<file path="src/rtl/if_stage_if.sv">
// Instruction-memory request/response bus between the fetch stage and imem.
// One request outstanding at a time: req/ready accept, rvalid/rdata return.
interface if_stage_if #(
  parameter int ADDR_WIDTH = 32,
  parameter int INST_WIDTH = 32
);
  logic                  imem_req;
  logic [ADDR_WIDTH-1:0] imem_addr;
  logic                  imem_ready;
  logic                  imem_rvalid;
  logic [INST_WIDTH-1:0] imem_rdata;

  modport master (
    output imem_req,
    output imem_addr,
    input  imem_ready,
    input  imem_rvalid,
    input  imem_rdata
  );

  modport slave (
    input  imem_req,
    input  imem_addr,
    output imem_ready,
    output imem_rvalid,
    output imem_rdata
  );
endinterface

</file>
<file path="src/rtl/if_stage.sv">
// Instruction fetch with IF/ID pipeline register, one-entry skid buffer for
// responses that land during a stall, and redirect/flush from branch resolution.
module if_stage #(
  parameter int                    ADDR_WIDTH     = 32,
  parameter int                    INST_WIDTH     = 32,
  parameter int                    REG_ADDR_WIDTH = 5,
  parameter int                    OPCODE_WIDTH   = 7,
  parameter logic [ADDR_WIDTH-1:0] RESET_PC       = '0,
  parameter logic [INST_WIDTH-1:0] NOP_INST       = 32'h0000_0013
) (
  input  logic                      clk,
  input  logic                      rst,
  input  logic                      stall_in,
  input  logic                      redirect_valid,
  input  logic [ADDR_WIDTH-1:0]     redirect_pc,
  if_stage_if.master                imem,
  output logic                      if_id_valid,
  output logic [ADDR_WIDTH-1:0]     if_id_pc,
  output logic [INST_WIDTH-1:0]     if_id_inst,
  output logic [REG_ADDR_WIDTH-1:0] if_id_rs1,
  output logic [REG_ADDR_WIDTH-1:0] if_id_rs2,
  output logic [REG_ADDR_WIDTH-1:0] if_id_rd,
  output logic [OPCODE_WIDTH-1:0]   if_id_opcode
);

  typedef enum logic [1:0] {
    S_REQ  = 2'd0,
    S_WAIT = 2'd1,
    S_HOLD = 2'd2,
    S_DROP = 2'd3
  } state_t;

  state_t                  state_q, state_d;
  logic [ADDR_WIDTH-1:0]   pc_q, pc_d;
  logic                    skid_valid_q, skid_valid_d;
  logic [ADDR_WIDTH-1:0]   skid_pc_q, skid_pc_d;
  logic [INST_WIDTH-1:0]   skid_inst_q, skid_inst_d;
  logic                    ifid_valid_q, ifid_valid_d;
  logic [ADDR_WIDTH-1:0]   ifid_pc_q, ifid_pc_d;
  logic [INST_WIDTH-1:0]   ifid_inst_q, ifid_inst_d;
  logic                    accept;
  logic [ADDR_WIDTH-1:0]   pc_plus4;

  assign accept   = (state_q == S_REQ) && imem.imem_ready;
  assign pc_plus4 = pc_q + ADDR_WIDTH'(4);

  always_ff @(posedge clk) begin
    if (rst) begin
      state_q      <= S_REQ;
      pc_q         <= RESET_PC;
      skid_valid_q <= 1'b0;
      skid_pc_q    <= '0;
      skid_inst_q  <= NOP_INST;
      ifid_valid_q <= 1'b0;
      ifid_pc_q    <= '0;
      ifid_inst_q  <= NOP_INST;
    end else begin
      state_q      <= state_d;
      pc_q         <= pc_d;
      skid_valid_q <= skid_valid_d;
      skid_pc_q    <= skid_pc_d;
      skid_inst_q  <= skid_inst_d;
      ifid_valid_q <= ifid_valid_d;
      ifid_pc_q    <= ifid_pc_d;
      ifid_inst_q  <= ifid_inst_d;
    end
  end

  always_comb begin
    state_d      = state_q;
    pc_d         = pc_q;
    skid_valid_d = skid_valid_q;
    skid_pc_d    = skid_pc_q;
    skid_inst_d  = skid_inst_q;
    ifid_valid_d = ifid_valid_q;
    ifid_pc_d    = ifid_pc_q;
    ifid_inst_d  = ifid_inst_q;

    // ID consumes IF/ID every unstalled cycle; a bubble shows the NOP.
    if (!stall_in) begin
      ifid_valid_d = 1'b0;
      ifid_inst_d  = NOP_INST;
    end

    unique case (state_q)
      S_REQ: begin
        if (accept) state_d = S_WAIT;
      end
      S_WAIT: begin
        if (imem.imem_rvalid) begin
          pc_d = pc_plus4;
          if (!stall_in) begin
            ifid_valid_d = 1'b1;
            ifid_pc_d    = pc_q;
            ifid_inst_d  = imem.imem_rdata;
            state_d      = S_REQ;
          end else begin
            skid_valid_d = 1'b1;
            skid_pc_d    = pc_q;
            skid_inst_d  = imem.imem_rdata;
            state_d      = S_HOLD;
          end
        end
      end
      S_HOLD: begin
        if (!stall_in && skid_valid_q) begin
          ifid_valid_d = 1'b1;
          ifid_pc_d    = skid_pc_q;
          ifid_inst_d  = skid_inst_q;
          skid_valid_d = 1'b0;
          state_d      = S_REQ;
        end
      end
      S_DROP: begin
        if (imem.imem_rvalid) state_d = S_REQ;
      end
      default: state_d = S_REQ;
    endcase

    // Redirect overrides stall and every FSM action above.
    if (redirect_valid) begin
      pc_d         = redirect_pc;
      ifid_valid_d = 1'b0;
      ifid_inst_d  = NOP_INST;
      skid_valid_d = 1'b0;
      unique case (state_q)
        S_REQ:   state_d = accept ? S_DROP : S_REQ;
        S_WAIT:  state_d = imem.imem_rvalid ? S_REQ : S_DROP;
        S_HOLD:  state_d = S_REQ;
        S_DROP:  state_d = imem.imem_rvalid ? S_REQ : S_DROP;
        default: state_d = S_REQ;
      endcase
    end
  end

  assign imem.imem_req  = (state_q == S_REQ);
  assign imem.imem_addr = pc_q;

  assign if_id_valid  = ifid_valid_q;
  assign if_id_pc     = ifid_pc_q;
  assign if_id_inst   = ifid_inst_q;
  assign if_id_rs1    = ifid_inst_q[19:15];
  assign if_id_rs2    = ifid_inst_q[24:20];
  assign if_id_rd     = ifid_inst_q[11:7];
  assign if_id_opcode = ifid_inst_q[6:0];

endmodule

</file>
<file path="src/flat_wrapper.sv">
// flat-port wrapper written by rule: the top's interface ports become plain ports
module if_stage_flat 
#(
  parameter int                    ADDR_WIDTH     = 32,
  parameter int                    INST_WIDTH     = 32,
  parameter int                    REG_ADDR_WIDTH = 5,
  parameter int                    OPCODE_WIDTH   = 7,
  parameter logic [ADDR_WIDTH-1:0] RESET_PC       = '0,
  parameter logic [INST_WIDTH-1:0] NOP_INST       = 32'h0000_0013
)
  (clk, rst, stall_in, redirect_valid, redirect_pc, if_id_valid, if_id_pc, if_id_inst, if_id_rs1, if_id_rs2, if_id_rd, if_id_opcode, imem_imem_req, imem_imem_addr, imem_imem_ready, imem_imem_rvalid, imem_imem_rdata);
  if_stage_if #(.ADDR_WIDTH(ADDR_WIDTH), .INST_WIDTH(INST_WIDTH)) imem_i ();
  input  logic clk;
  input  logic rst;
  input  logic stall_in;
  input  logic redirect_valid;
  input  logic [ADDR_WIDTH-1:0] redirect_pc;
  output logic if_id_valid;
  output logic [ADDR_WIDTH-1:0] if_id_pc;
  output logic [INST_WIDTH-1:0] if_id_inst;
  output logic [REG_ADDR_WIDTH-1:0] if_id_rs1;
  output logic [REG_ADDR_WIDTH-1:0] if_id_rs2;
  output logic [REG_ADDR_WIDTH-1:0] if_id_rd;
  output logic [OPCODE_WIDTH-1:0] if_id_opcode;
  output wire logic [$bits(imem_i.imem_req)-1:0] imem_imem_req;
  output wire logic [$bits(imem_i.imem_addr)-1:0] imem_imem_addr;
  input wire logic [$bits(imem_i.imem_ready)-1:0] imem_imem_ready;
  input wire logic [$bits(imem_i.imem_rvalid)-1:0] imem_imem_rvalid;
  input wire logic [$bits(imem_i.imem_rdata)-1:0] imem_imem_rdata;
  assign imem_imem_req = imem_i.imem_req;
  assign imem_imem_addr = imem_i.imem_addr;
  assign imem_i.imem_ready = imem_imem_ready;
  assign imem_i.imem_rvalid = imem_imem_rvalid;
  assign imem_i.imem_rdata = imem_imem_rdata;
  if_stage #(.ADDR_WIDTH(ADDR_WIDTH), .INST_WIDTH(INST_WIDTH), .REG_ADDR_WIDTH(REG_ADDR_WIDTH), .OPCODE_WIDTH(OPCODE_WIDTH), .RESET_PC(RESET_PC), .NOP_INST(NOP_INST)) u_core (.clk(clk), .rst(rst), .stall_in(stall_in), .redirect_valid(redirect_valid), .redirect_pc(redirect_pc), .imem(imem_i), .if_id_valid(if_id_valid), .if_id_pc(if_id_pc), .if_id_inst(if_id_inst), .if_id_rs1(if_id_rs1), .if_id_rs2(if_id_rs2), .if_id_rd(if_id_rd), .if_id_opcode(if_id_opcode));
endmodule
</file>
<file path="config.mk">
export PLATFORM = ihp-sg13g2
export DESIGN_NAME = if_stage_flat
export DESIGN_NICKNAME = d
export VERILOG_FILES = /design/src/rtl/if_stage_if.sv /design/src/rtl/if_stage.sv /design/src/flat_wrapper.sv
export SDC_FILE = /design/constraint.sdc
export NUM_CORES = 1
export LEC_CHECK = 0
export ABC_AREA = 1
export BUFFER_PORTS_ARGS = -buffer_cell sg13g2_buf_2
export CORE_MARGIN = 20
export CORE_UTILIZATION = 40
export CTS_CLUSTER_SIZE = 5
export DETAILED_ROUTE_END_ITERATION = 12
export GPL_ROUTABILITY_DRIVEN = 0
export MAX_ROUTING_LAYER = Metal4
export SKIP_CTS_REPAIR_TIMING = 1
export SLEW_MARGIN = 0
export SYNTH_ARGS = -nofsm -noshare
export SYNTH_HDL_FRONTEND = slang
export SYNTH_SLANG_ARGS = --single-unit
</file>
<file path="constraint.sdc">
create_clock -name clk -period 2.7 [get_ports clk]
set_input_delay 0.405 -clock clk [delete_from_list [all_inputs] [get_ports clk]]
set_output_delay 0.405 -clock clk [all_outputs]
set_load 0.05 [all_outputs]
</file>
==> key figures, run 1 <==
Synth
  – Register area share after synthesis: 57.4%
  – Yosys synthesis warning count: 1
  – Synth Cell Area: 0.0140 mm^2
  – Mean Syn Cell Area: 15.9 um^2
  – Synthesized flop and latch total: 164
  – Distinct cells, synth: 21
  – Mapped Cells: 880

Status
  – Failing checks: fanout limit
  – Status: finished, violations left

STA
  – Max-fanout violation count: 1
  – Tightest Pin Transition: 0.396 ns
  – Final number of hold-violating endpoints: 0
  – Fin crit period: 2.52 ns
  – Setup violators final: 0
  – Max transition margin: 84.2%
  – Maximum clock rate: 0.397 GHz
  – Final Worst Setup Slack: 0.180 ns
  – Fin Clk Skew: 0.0150 ns
  – Final slew viol count: 0
  – Fin crit share: 93.3%

Floorplan
  – DIE AREA: 0.0516 mm^2
  – I/O pins: 190
  – Well-tap cell count: 0
  – Initial Util: 41.3%
  – Die width: 227 um
  – Area of the core: 0.0339 mm^2
  – Die height: 227 um
  – # rows: 48

Power and ir drop
  – Worst VDD drop: 0.00329 V
  – Lkg Pwr: 1.05 uW
  – Pwr dens: 346 mW/mm^2

Placed design
  – DP HPWL: 24900 um
  – Cells after DPL: 1238
  – Pre-CTS WS: 0.161 ns
  – Placement Cell Area: 0.0169 mm^2
  – Port bufs: 189

Finish
  – Finished Cell Area: 0.0185 mm^2
  – Antenna diodes: 0
  – Fillers: 1921
  – Fin util: 54.7%
  – Layout area overhead: 32.3%
  – Final nets: 1367
  – Fin cells: 1299
  – Fraction of layout cells with a size suffix above 1: 19.5%

Setup path
  – CP Launch Type: flip-flop
  – Worst Path Max Fanout: 5
  – Setup crit end kind: flip-flop
  – CP max stage cell: dfrbpq_1
  – Critical Path AT: 2.76 ns
  – CP Cell Sequence: nand2_2 -> nor3_2 -> nand4_1 -> nor3_2 -> nand4_1 -> buf_2 -> nor3_2 -> nand4_1 -> nor3_2 -> nand3_1 -> nor3_2 -> nand3_1 -> buf_4 -> nor3_2 -> inv_1 -> nand2_1 -> nand3_1 -> a21oi_2
  – Critical path's most frequent cell: nor3_2
  – Critical path class: flip-flop to flip-flop
  – Crit-path max cell delay: 0.23 ns
  – WP data required: 2.94 ns

Run
  – Maxcap violations: 0

GRT
  – Grt ovf: 0
  – GRT Util Overall: 11.4%
  – Vias in the first global route: 7397
  – First-pass GRT wire length: 48800 um
  – Largest net degree at the start of global routing: 17
  – Initial antenna violation count: 0

Detailed routing
  – Vias: 7068
  – Antenna Nets Post-Route: 0
  – Initial DRC Count: 293
  – WL per Instance: 24.6 um
  – Mean number of vias per cell: 5.44
  – Residual DRC: 0
  – Metal4 wire length: 834 um
  – Routed Metal3 length: 14500 um
  – First-pass iteration count of the detailed router: 4
  – Metal2 WL: 16600 um
  – Final WL: 31900 um

Clock tree
  – H-tree levels: 5
  – Clock latency on the worst-skew pair: 0.38 ns
  – Clock slew seen by the registers of the worst setup and hold paths: 0.03 ns
  – CTS buffer count: 49
  – Buffer depth of the longest clock path: 3
  – Clk sinks: 164
  – CTS tree: built
  – Root Driver: buf_8

Worst hold path
  – Min-delay worst type: primary input to flip-flop
## layer usage
layer | GRT usage, % | up-vias | share of wire, %
Metal5 | - | - | 0
Metal4 | 0 | 0 | 2.6
Metal3 | 13.4 | 88 | 45
Metal2 | 20.1 | 3184 | 52
Metal1 | - | 3796 | -
## state kept, by name (all words and copies together) (netlist names)
name,cells
u_core.if_id_inst,32
u_core.if_id_pc,32
u_core.imem.imem_addr,32
u_core.skid_inst_q,32
u_core.skid_pc_q,32
u_core.state_q,2
u_core.if_id_valid,1
u_core.skid_valid_q,1
## logic make-up after synthesis
group / after synthesis / share of synthesized area, %
AO/OA/AOI/OAI: 362 / 24.2
buffers and inverters: 181 / 8.27
AND/OR/NAND/NOR: 169 / 9.80
flip-flops: 164 / 57.4
XOR/XNOR: 3 / 0.311
other: 1 / 0.0518
## where the power goes
| part | total [uW] | switching, uW | internal, uW |
|---|---|---|---|
| combinational | 410 | 291 | 119 |
| sequential | 3430 | 37.5 | 3390 |
| clock | 2580 | 820 | 1760 |
## cells in the mapped netlist
cell,count,share of area (%)
a21oi_1,194,13
a21oi_2,1,0.10
a22oi_1,56,4.3
buf_1,87,4.5
buf_2,1,0.065
buf_4,1,0.10
dfrbpq_1,164,57
inv_1,91,3.5
inv_2,1,0.052
nand2_1,66,3.4
nand2_2,2,0.16
nand2b_1,3,0.19
nand3_1,29,1.9
nand4_1,4,0.31
nor2_1,54,2.8
nor3_1,4,0.26
nor3_2,6,0.70
nor4_1,1,0.078
o21ai_1,111,7.2
tiehi,1,0.052
xnor2_1,3,0.31
## critical path, delay by kind of cell (launching register included)
family | cells | cell delay [ns]
and+or+nand+nor | 14 | 1.80
DFF | 1 | 0.23
buffers and inverters | 3 | 0.31
AOI/OAI and AO/OA | 1 | 0.07
## per-stage QoR
step                TNS (ns)  hold slack (ns)  power (uW)
CTS                        0            0.176        6460
detailed placement         0            0.288        3860
finish                     0            0.200        6420
global placement           0            0.280        3860
global route         -0.0439            0.165        6620
floorplan                  0            0.269        3710
## cells in the final DEF, fill, tap and decap left out, types with 33 or more instances in the layout
master      n
dfrbpq_1  164
inv_1      95
a21oi_1   194
o21ai_1   111
nand2_1    66
nor2_1     54
tiehi     164
a22oi_1    56
buf_8      33
buf_2     193
buf_1      98
## area by class of cell
cell class | count | area [um^2] | share of cell area, %
sequential | 164 | 8030 | 43.3
multi-input combinational | 534 | 4810 | 25.9
timing repair buffer | 292 | 2480 | 13.4
clock buffer | 49 | 1500 | 8.11
tie | 164 | 1190 | 6.42
inverter | 92 | 503 | 2.71
clock inverter | 4 | 21.8 | 0.117
## path summary, 6_finish.rpt
check | start | endpoint | slack, ns | depth (start not counted)
setup reg to reg | u_core.imem.imem_addr[3]$_SDFFE_PP0P_ | u_core.imem.imem_addr[30]$_SDFFE_PP0P_ | 0.18 | 18
setup / recovery | u_core.imem.imem_addr[3]$_SDFFE_PP0P_ | u_core.imem.imem_addr[30]$_SDFFE_PP0P_ | 0.18 | 18
hold reg to reg | u_core.skid_pc_q[3]$_SDFFE_PP0P_ | u_core.skid_pc_q[3]$_SDFFE_PP0P_ | 0.29 | 2
hold / removal | imem_imem_rdata[14] | u_core.skid_inst_q[14]$_SDFFE_PP0P_ | 0.20 | 3
(Power assumes the default switching activity.)
==> run 2, diff against run 1 <==
Settings changed: REMOVE_ABC_BUFFERS set to 1.
==> key figures, run 2 (synthesized netlist as in run 1, its figures left out) <==
Status
  – Status: finished, violations left
  – Failing checks: fanout limit

Finish
  – Final nets: 1365 (-0.15%)
  – Antenna diodes: 0 (unchanged)
  – Commonest non-fill, non-tap cells in the layout: 194 x a21oi_1, 190 x buf_2, 164 x dfrbpq_1, 164 x tiehi, 111 x o21ai_1
  – Multi-input logic area: 0.00481 mm^2 (unchanged)
  – Layout area overhead: 32.3% (about the same)
  – Fraction of layout cells with a size suffix above 1: 19.4% (-0.047 points)
  – Most common cell after layout, fill and taps aside: a21oi_1
  – Register area: 0.00803 mm^2 (unchanged)
  – Fillers: 1899 (-1.1%)

Setup path
  – CP Buf/Inv Count: 4 (+1)
  – CP Cell Sequence: nand2_2 -> nor3_2 -> nand4_1 -> nor3_2 -> nand4_1 -> nor3_2 -> nand4_1 -> buf_4 -> nor3_2 -> nand3_1 -> buf_4 -> nor3_2 -> nand3_1 -> buf_4 -> nor3_2 -> inv_1 -> nand2_1 -> nand3_1 -> a21oi_2
  – CP max stage cell: nand4_1
  – CP Launch Type: flip-flop
  – Top delay family on crit path: simple AND/OR/NAND/NOR gates
  – Crit-path max cell delay: 0.23 ns (about the same)
  – WP data required: 2.94 ns (about the same)
  – Critical Path AT: 2.72 ns (-0.04 ns)
  – Critical path's most frequent cell: nor3_2
  – Setup crit end kind: flip-flop
  – Worst Path Max Fanout: 5 (unchanged)
  – Critical path class: flip-flop to flip-flop

Floorplan
  – Area of the core: 0.0339 mm^2 (unchanged)
  – Die width: 227 um (unchanged)
  – I/O pins: 190 (unchanged)
  – Well-tap cell count: 0 (unchanged)
  – Initial Util: 41.3% (unchanged)
  – DIE AREA: 0.0516 mm^2 (unchanged)
  – # rows: 48 (unchanged)
  – Die height: 227 um (unchanged)

STA
  – Final number of hold-violating endpoints: 0 (unchanged)
  – Final Worst Setup Slack: 0.214 ns (+0.0333 ns)
  – Setup violators final: 0 (unchanged)
  – Maximum clock rate: 0.402 GHz (+1.3%)
  – Max transition margin: 78.2% (-6.0 points)
  – Fin crit period: 2.49 ns (-0.0333 ns)
  – Tightest Pin Transition: 0.546 ns (+0.150 ns)
  – Fin crit share: 92.1% (-1.2 points)
  – Max-fanout violation count: 1 (unchanged)
  – Fin Clk Skew: 0.00561 ns (-0.00939 ns)
  – Final slew viol count: 0 (unchanged)
  – Setup total negative slack: 0 ns (unchanged)

Power and ir drop
  – Combinational Power Share: 6.4% (about the same)
  – Clk pwr share: 40.0% (-0.2 points)
  – Net Sw Power: 1130 uW (-1.7%)
  – Switching part of the total: 17.6% (-0.25 points)
  – Worst VDD drop: 0.00476 V (+45%)
  – Pwr dens: 345 mW/mm^2 (-0.30%)
  – Lkg Pwr: 1.06 uW (+0.86%)
  – Fraction of power consumed by sequential logic: 53.6% (+0.2 points)
  – Internal power: 5270 uW (about the same)

Worst hold path
  – Min-delay worst type: primary input to flip-flop

Detailed routing
  – Initial DRC Count: 271 (-7.5%)
  – WL per Instance: 24.3 um (-0.94%)
  – Final WL: 31600 um (-1.1%)
  – Antenna Nets Post-Route: 0 (unchanged)
  – Mean number of vias per cell: 5.36 (-1.5%)
  – Residual DRC: 0 (unchanged)
  – Vias: 6950 (-1.7%)
  – First-pass iteration count of the detailed router: 4 (unchanged)

Clock tree
  – Clock latency on the worst-skew pair: 0.36 ns (-0.02 ns)
  – CTS tree: built
  – Clock slew seen by the registers of the worst setup and hold paths: 0.03 ns (about the same)
  – Buffer depth of the longest clock path: 3 (unchanged)
  – Clk sinks: 164 (unchanged)
  – H-tree levels: 5 (unchanged)
  – Root Driver: buf_8
  – CTS buffer count: 49 (unchanged)

Placed design
  – Pre-CTS WS: 0.120 ns (-0.0408 ns)
  – Port bufs: 189 (unchanged)
  – DP HPWL: 24900 um (+0.16%)

GRT
  – Largest net degree at the start of global routing: 17 (unchanged)
  – Vias in the first global route: 7397 (unchanged)
  – First-pass GRT wire length: 48700 um (-0.19%)
  – Initial antenna violation count: 0 (unchanged)
  – GRT Util Overall: 11.2% (-0.12 points)
  – Grt ovf: 0 (unchanged)

Run
  – Maxcap violations: 0 (unchanged)
==> run 2: cell count changes in the layout (fill, tap and decap cells not counted) <==
cell and delta:
buf_1 -1, buf_2 -3, buf_4 +2
==> run 2: final timing paths <==
path | startpoint | endpoint | slack, ns | cells after the start
hold reg to reg | u_core.skid_pc_q[3]$_SDFFE_PP0P_ | u_core.skid_pc_q[3]$_SDFFE_PP0P_ | 0.29 | 2
setup / recovery | u_core.imem.imem_addr[2]$_SDFFE_PP0P_ | u_core.imem.imem_addr[30]$_SDFFE_PP0P_ | 0.21 | 19
setup reg to reg | u_core.imem.imem_addr[2]$_SDFFE_PP0P_ | u_core.imem.imem_addr[30]$_SDFFE_PP0P_ | 0.21 | 19
hold / removal | imem_imem_rdata[22] | u_core.skid_inst_q[22]$_SDFFE_PP0P_ | 0.21 | 3
==> run 2: final cells by class <==
cell class / instances / share of cell area [%]
repair buffers: 290 / 13.3
tie cells: 164 / 6.42
clock inverters: 4 / 0.117
flip-flops and latches: 164 / 43.4
inverters: 92 / 2.71
multi-input cells: 534 / 25.9
clock buffers: 49 / 8.12
==> run 2: metrics by stage <==
stage	area, um^2	util, %	power [uW]	std cells	hold slack, ns
global route	18500	54.7	6590	1297	0.191
floorplan	14500	-	3690	954	0.272
finish	18500	54.7	6400	1297	0.209
detailed placement	16900	50.0	3860	1239	0.283
CTS	18500	54.5	6430	1292	0.181
global placement	16900	50.0	3860	1239	0.279
==> run 2: per-layer routing <==
metal | vias up | routed length [um] | GRT usage (%)
Metal2 | 3069 | 17700 | 20.8
Metal1 | 3792 | - | -
Metal5 | - | 0 | -
Metal3 | 89 | 13200 | 12.5
Metal4 | 0 | 581 | 0.0771
==> run 2: worst min-delay path: stages <==
cell,delay (ns)
buf_2,0.06
inv_1,0.03
a21oi_1,0.05
==> run 2: power by group through the flow <==
stage / clock network (uW) / registers [uW] / logic [uW]
after detailed placement: 0 / 3450 / 408
after global placement: 0 / 3450 / 405
final: 2560 / 3430 / 409
after global routing: 2700 / 3430 / 457
after floorplan: 0 / 3530 / 165
after CTS: 2590 / 3430 / 410
==> run 3, diff against run 2 <==
Settings changed: CORE_UTILIZATION 40 to 35.
==> key figures, run 3 (synthesized netlist as in run 1, its figures left out) <==
Placed design
  – Pre-CTS WS: 0.0739 ns (-0.0464 ns)
  – Port bufs: 189 (unchanged)
  – DP HPWL: 26000 um (+4.2%)

Finish
  – Multi-input logic area: 0.00481 mm^2 (about the same)
  – Layout area overhead: 34.0%
  – Antenna diodes: 0 (unchanged)
  – Fraction of layout cells with a size suffix above 1: 19.3% (-0.17 points)
  – Register area: 0.00804 mm^2 (about the same)
  – Most common cell after layout, fill and taps aside: a21oi_1
  – Final nets: 1397 (+2.3%)
  – Commonest non-fill, non-tap cells in the layout: 194 x a21oi_1, 192 x buf_2, 164 x tiehi
  – Fillers: 2366 (+25%)

Floorplan
  – # rows: 52 (+8.3%)
  – Die height: 240 um (+5.7%)
  – Area of the core: 0.0392 mm^2 (+16%)
  – I/O pins: 190 (unchanged)
  – Die width: 240 um (+5.7%)
  – Well-tap cell count: 0 (unchanged)
  – DIE AREA: 0.0576 mm^2 (+12%)
  – Initial Util: 35.7% (-5.7 points)

STA
  – Fin crit share: 98.9% (+6.8 points)
  – Final Worst Setup Slack: 0.0295 ns (-0.184 ns)
  – Fin crit period: 2.67 ns (+0.184 ns)
  – Final number of hold-violating endpoints: 0 (unchanged)
  – Max transition margin: 80.0% (+1.8 points)
  – Maximum clock rate: 0.374 GHz (-6.9%)
  – Max-fanout violation count: 1 (unchanged)
  – Fin Clk Skew: 0.00685 ns (+0.00124 ns)
  – Setup violators final: 0 (unchanged)
  – Final slew viol count: 0 (unchanged)
  – Tightest Pin Transition: 0.501 ns (-0.0450 ns)
  – RSZ-0062 raised after global routing: yes

GRT
  – Initial antenna violation count: 0 (unchanged)
  – Grt ovf: 0 (unchanged)
  – First-pass GRT wire length: 50100 um (+2.8%)
  – GRT Util Overall: 10.3% (-0.97 points)
  – Largest net degree at the start of global routing: 17 (unchanged)
  – Vias in the first global route: 7334 (-0.85%)

Power and ir drop
  – Fraction of power consumed by sequential logic: 53.4% (-0.2 points)
  – Combinational Power Share: 6.5% (about the same)
  – Net Sw Power: 1140 uW (+0.98%)
  – Internal power: 5270 uW (about the same)
  – Switching part of the total: 17.8% (+0.13 points)
  – Lkg Pwr: 1.37 uW (+29%)
  – Worst VDD drop: 0.00488 V (+2.5%)
  – Clk pwr share: 40.1% (about the same)
  – Total power: 6410 uW (+0.24%)
  – Pwr dens: 342 mW/mm^2 (-0.99%)

Clock tree
  – H-tree levels: 5 (unchanged)
  – CTS tree: built
  – Root Driver: buf_8
  – Clk sinks: 164 (unchanged)
  – Clock slew seen by the registers of the worst setup and hold paths: 0.03 ns (about the same)
  – CTS buffer count: 49 (unchanged)
  – Buffer depth of the longest clock path: 3 (unchanged)
  – Clock latency on the worst-skew pair: 0.37 ns (about the same)

Setup path
  – WP data required: 2.95 ns (about the same)
  – Critical path class: flip-flop to flip-flop
  – Worst Path Max Fanout: 4 (-1)
  – Critical Path AT: 2.92 ns (+0.20 ns)
  – Setup crit end kind: flip-flop
  – CP Launch Type: flip-flop

Detailed routing
  – Initial DRC Count: 342 (+26%)
  – Antenna Nets Post-Route: 0 (unchanged)
  – First-pass iteration count of the detailed router: 5 (+1)
  – Mean number of vias per cell: 5.42 (+1.1%)
  – Vias: 7198 (+3.6%)
  – WL per Instance: 24.8 um (+1.9%)
  – Residual DRC: 0 (unchanged)
  – Final WL: 32900 um (+4.4%)

Run
  – Maxcap violations: 0 (unchanged)

Status
  – Failing checks: fanout limit
  – Status: finished, violations left

Worst hold path
  – Min-delay worst type: primary input to flip-flop
==> run 3: cell types whose count changed in the layout (fill, tap and decap cells not counted) <==
cell      previous run  this run
buf_1               97       129
buf_2              190       192
nand2_2              2         3
inv_2                1         2
nand2_1             66        65
inv_1               95        94
dfrbpq_2             0         2
buf_4                3         1
dfrbpq_1           164       162
==> run 3: metrics by stage <==
stage / setup TNS, ns / std cells / hold slack [ns] / area, um^2 / util [%]
floorplan: -122.66 / 954 / 0.272 / 14500 / -
global placement: 0 / 1248 / 0.279 / 17000 / 43.3
detailed placement: 0 / 1248 / 0.287 / 17000 / 43.3
CTS: 0 / 1301 / 0.183 / 18500 / 47.2
global route: -0.426 / 1329 / 0.181 / 18800 / 47.8
finish: 0 / 1329 / 0.206 / 18800 / 47.8
==> run 3: worst paths after layout <==
path / from / end / cells after the start / slack (ns)
hold reg to reg: u_core.skid_pc_q[8]$_SDFFE_PP0P_ / u_core.skid_pc_q[8]$_SDFFE_PP0P_ / 2 / 0.29
setup / recovery: u_core.imem.imem_addr[2]$_SDFFE_PP0P_ / u_core.imem.imem_addr[22]$_SDFFE_PP0P_ / 24 / 0.03
hold / removal: imem_imem_rdata[19] / u_core.skid_inst_q[19]$_SDFFE_PP0P_ / 3 / 0.21
setup reg to reg: u_core.imem.imem_addr[2]$_SDFFE_PP0P_ / u_core.imem.imem_addr[22]$_SDFFE_PP0P_ / 24 / 0.03
==> run 3: metal layers <==
layer   wire (um)  up-vias  track usage (%)
Metal4        790        0           0.0980
Metal1          -     3847                -
Metal3      13700      121             11.2
Metal5          0        -                -
Metal2      18500     3230             19.2
==> run 3: area by class of cell <==
| type | instances | area share (%) |
|---|---|---|
| Clock buffer | 49 | 8.02 |
| Clock inverter | 4 | 0.116 |
| Inverter | 92 | 2.69 |
| Multi-Input combinational cell | 534 | 25.6 |
| Sequential cell | 164 | 42.8 |
| Tie cell | 164 | 6.34 |
| Timing Repair Buffer | 322 | 14.4 |
==> run 3: worst max-delay path, stage by stage (launching register included) <==
cell and delay (ns):
dfrbpq_2 0.19, nand2_2 0.09, nor3_2 0.14, nand4_1 0.17, nor3_2 0.13, nand4_1 0.11
buf_2 0.11, nor3_2 0.12, nand4_1 0.15, buf_4 0.12, nor3_2 0.14, nand3_1 0.18
buf_1 0.11, buf_1 0.08, buf_1 0.07, buf_1 0.07, buf_1 0.08, buf_1 0.06
buf_1 0.06, buf_1 0.06, buf_1 0.06, buf_1 0.07, buf_1 0.07, nand3_1 0.04
a21oi_1 0.06
==> run 3: power groups by stage <==
| stage | combinational [uW] | sequential (uW) | clock [uW] |
|---|---|---|---|
| floorplan | 165 | 3530 | 0 |
| global placement | 413 | 3450 | 0 |
| detailed placement | 415 | 3450 | 0 |
| CTS | 416 | 3430 | 2600 |
| global route | 464 | 3430 | 2720 |
| finish | 418 | 3430 | 2570 |
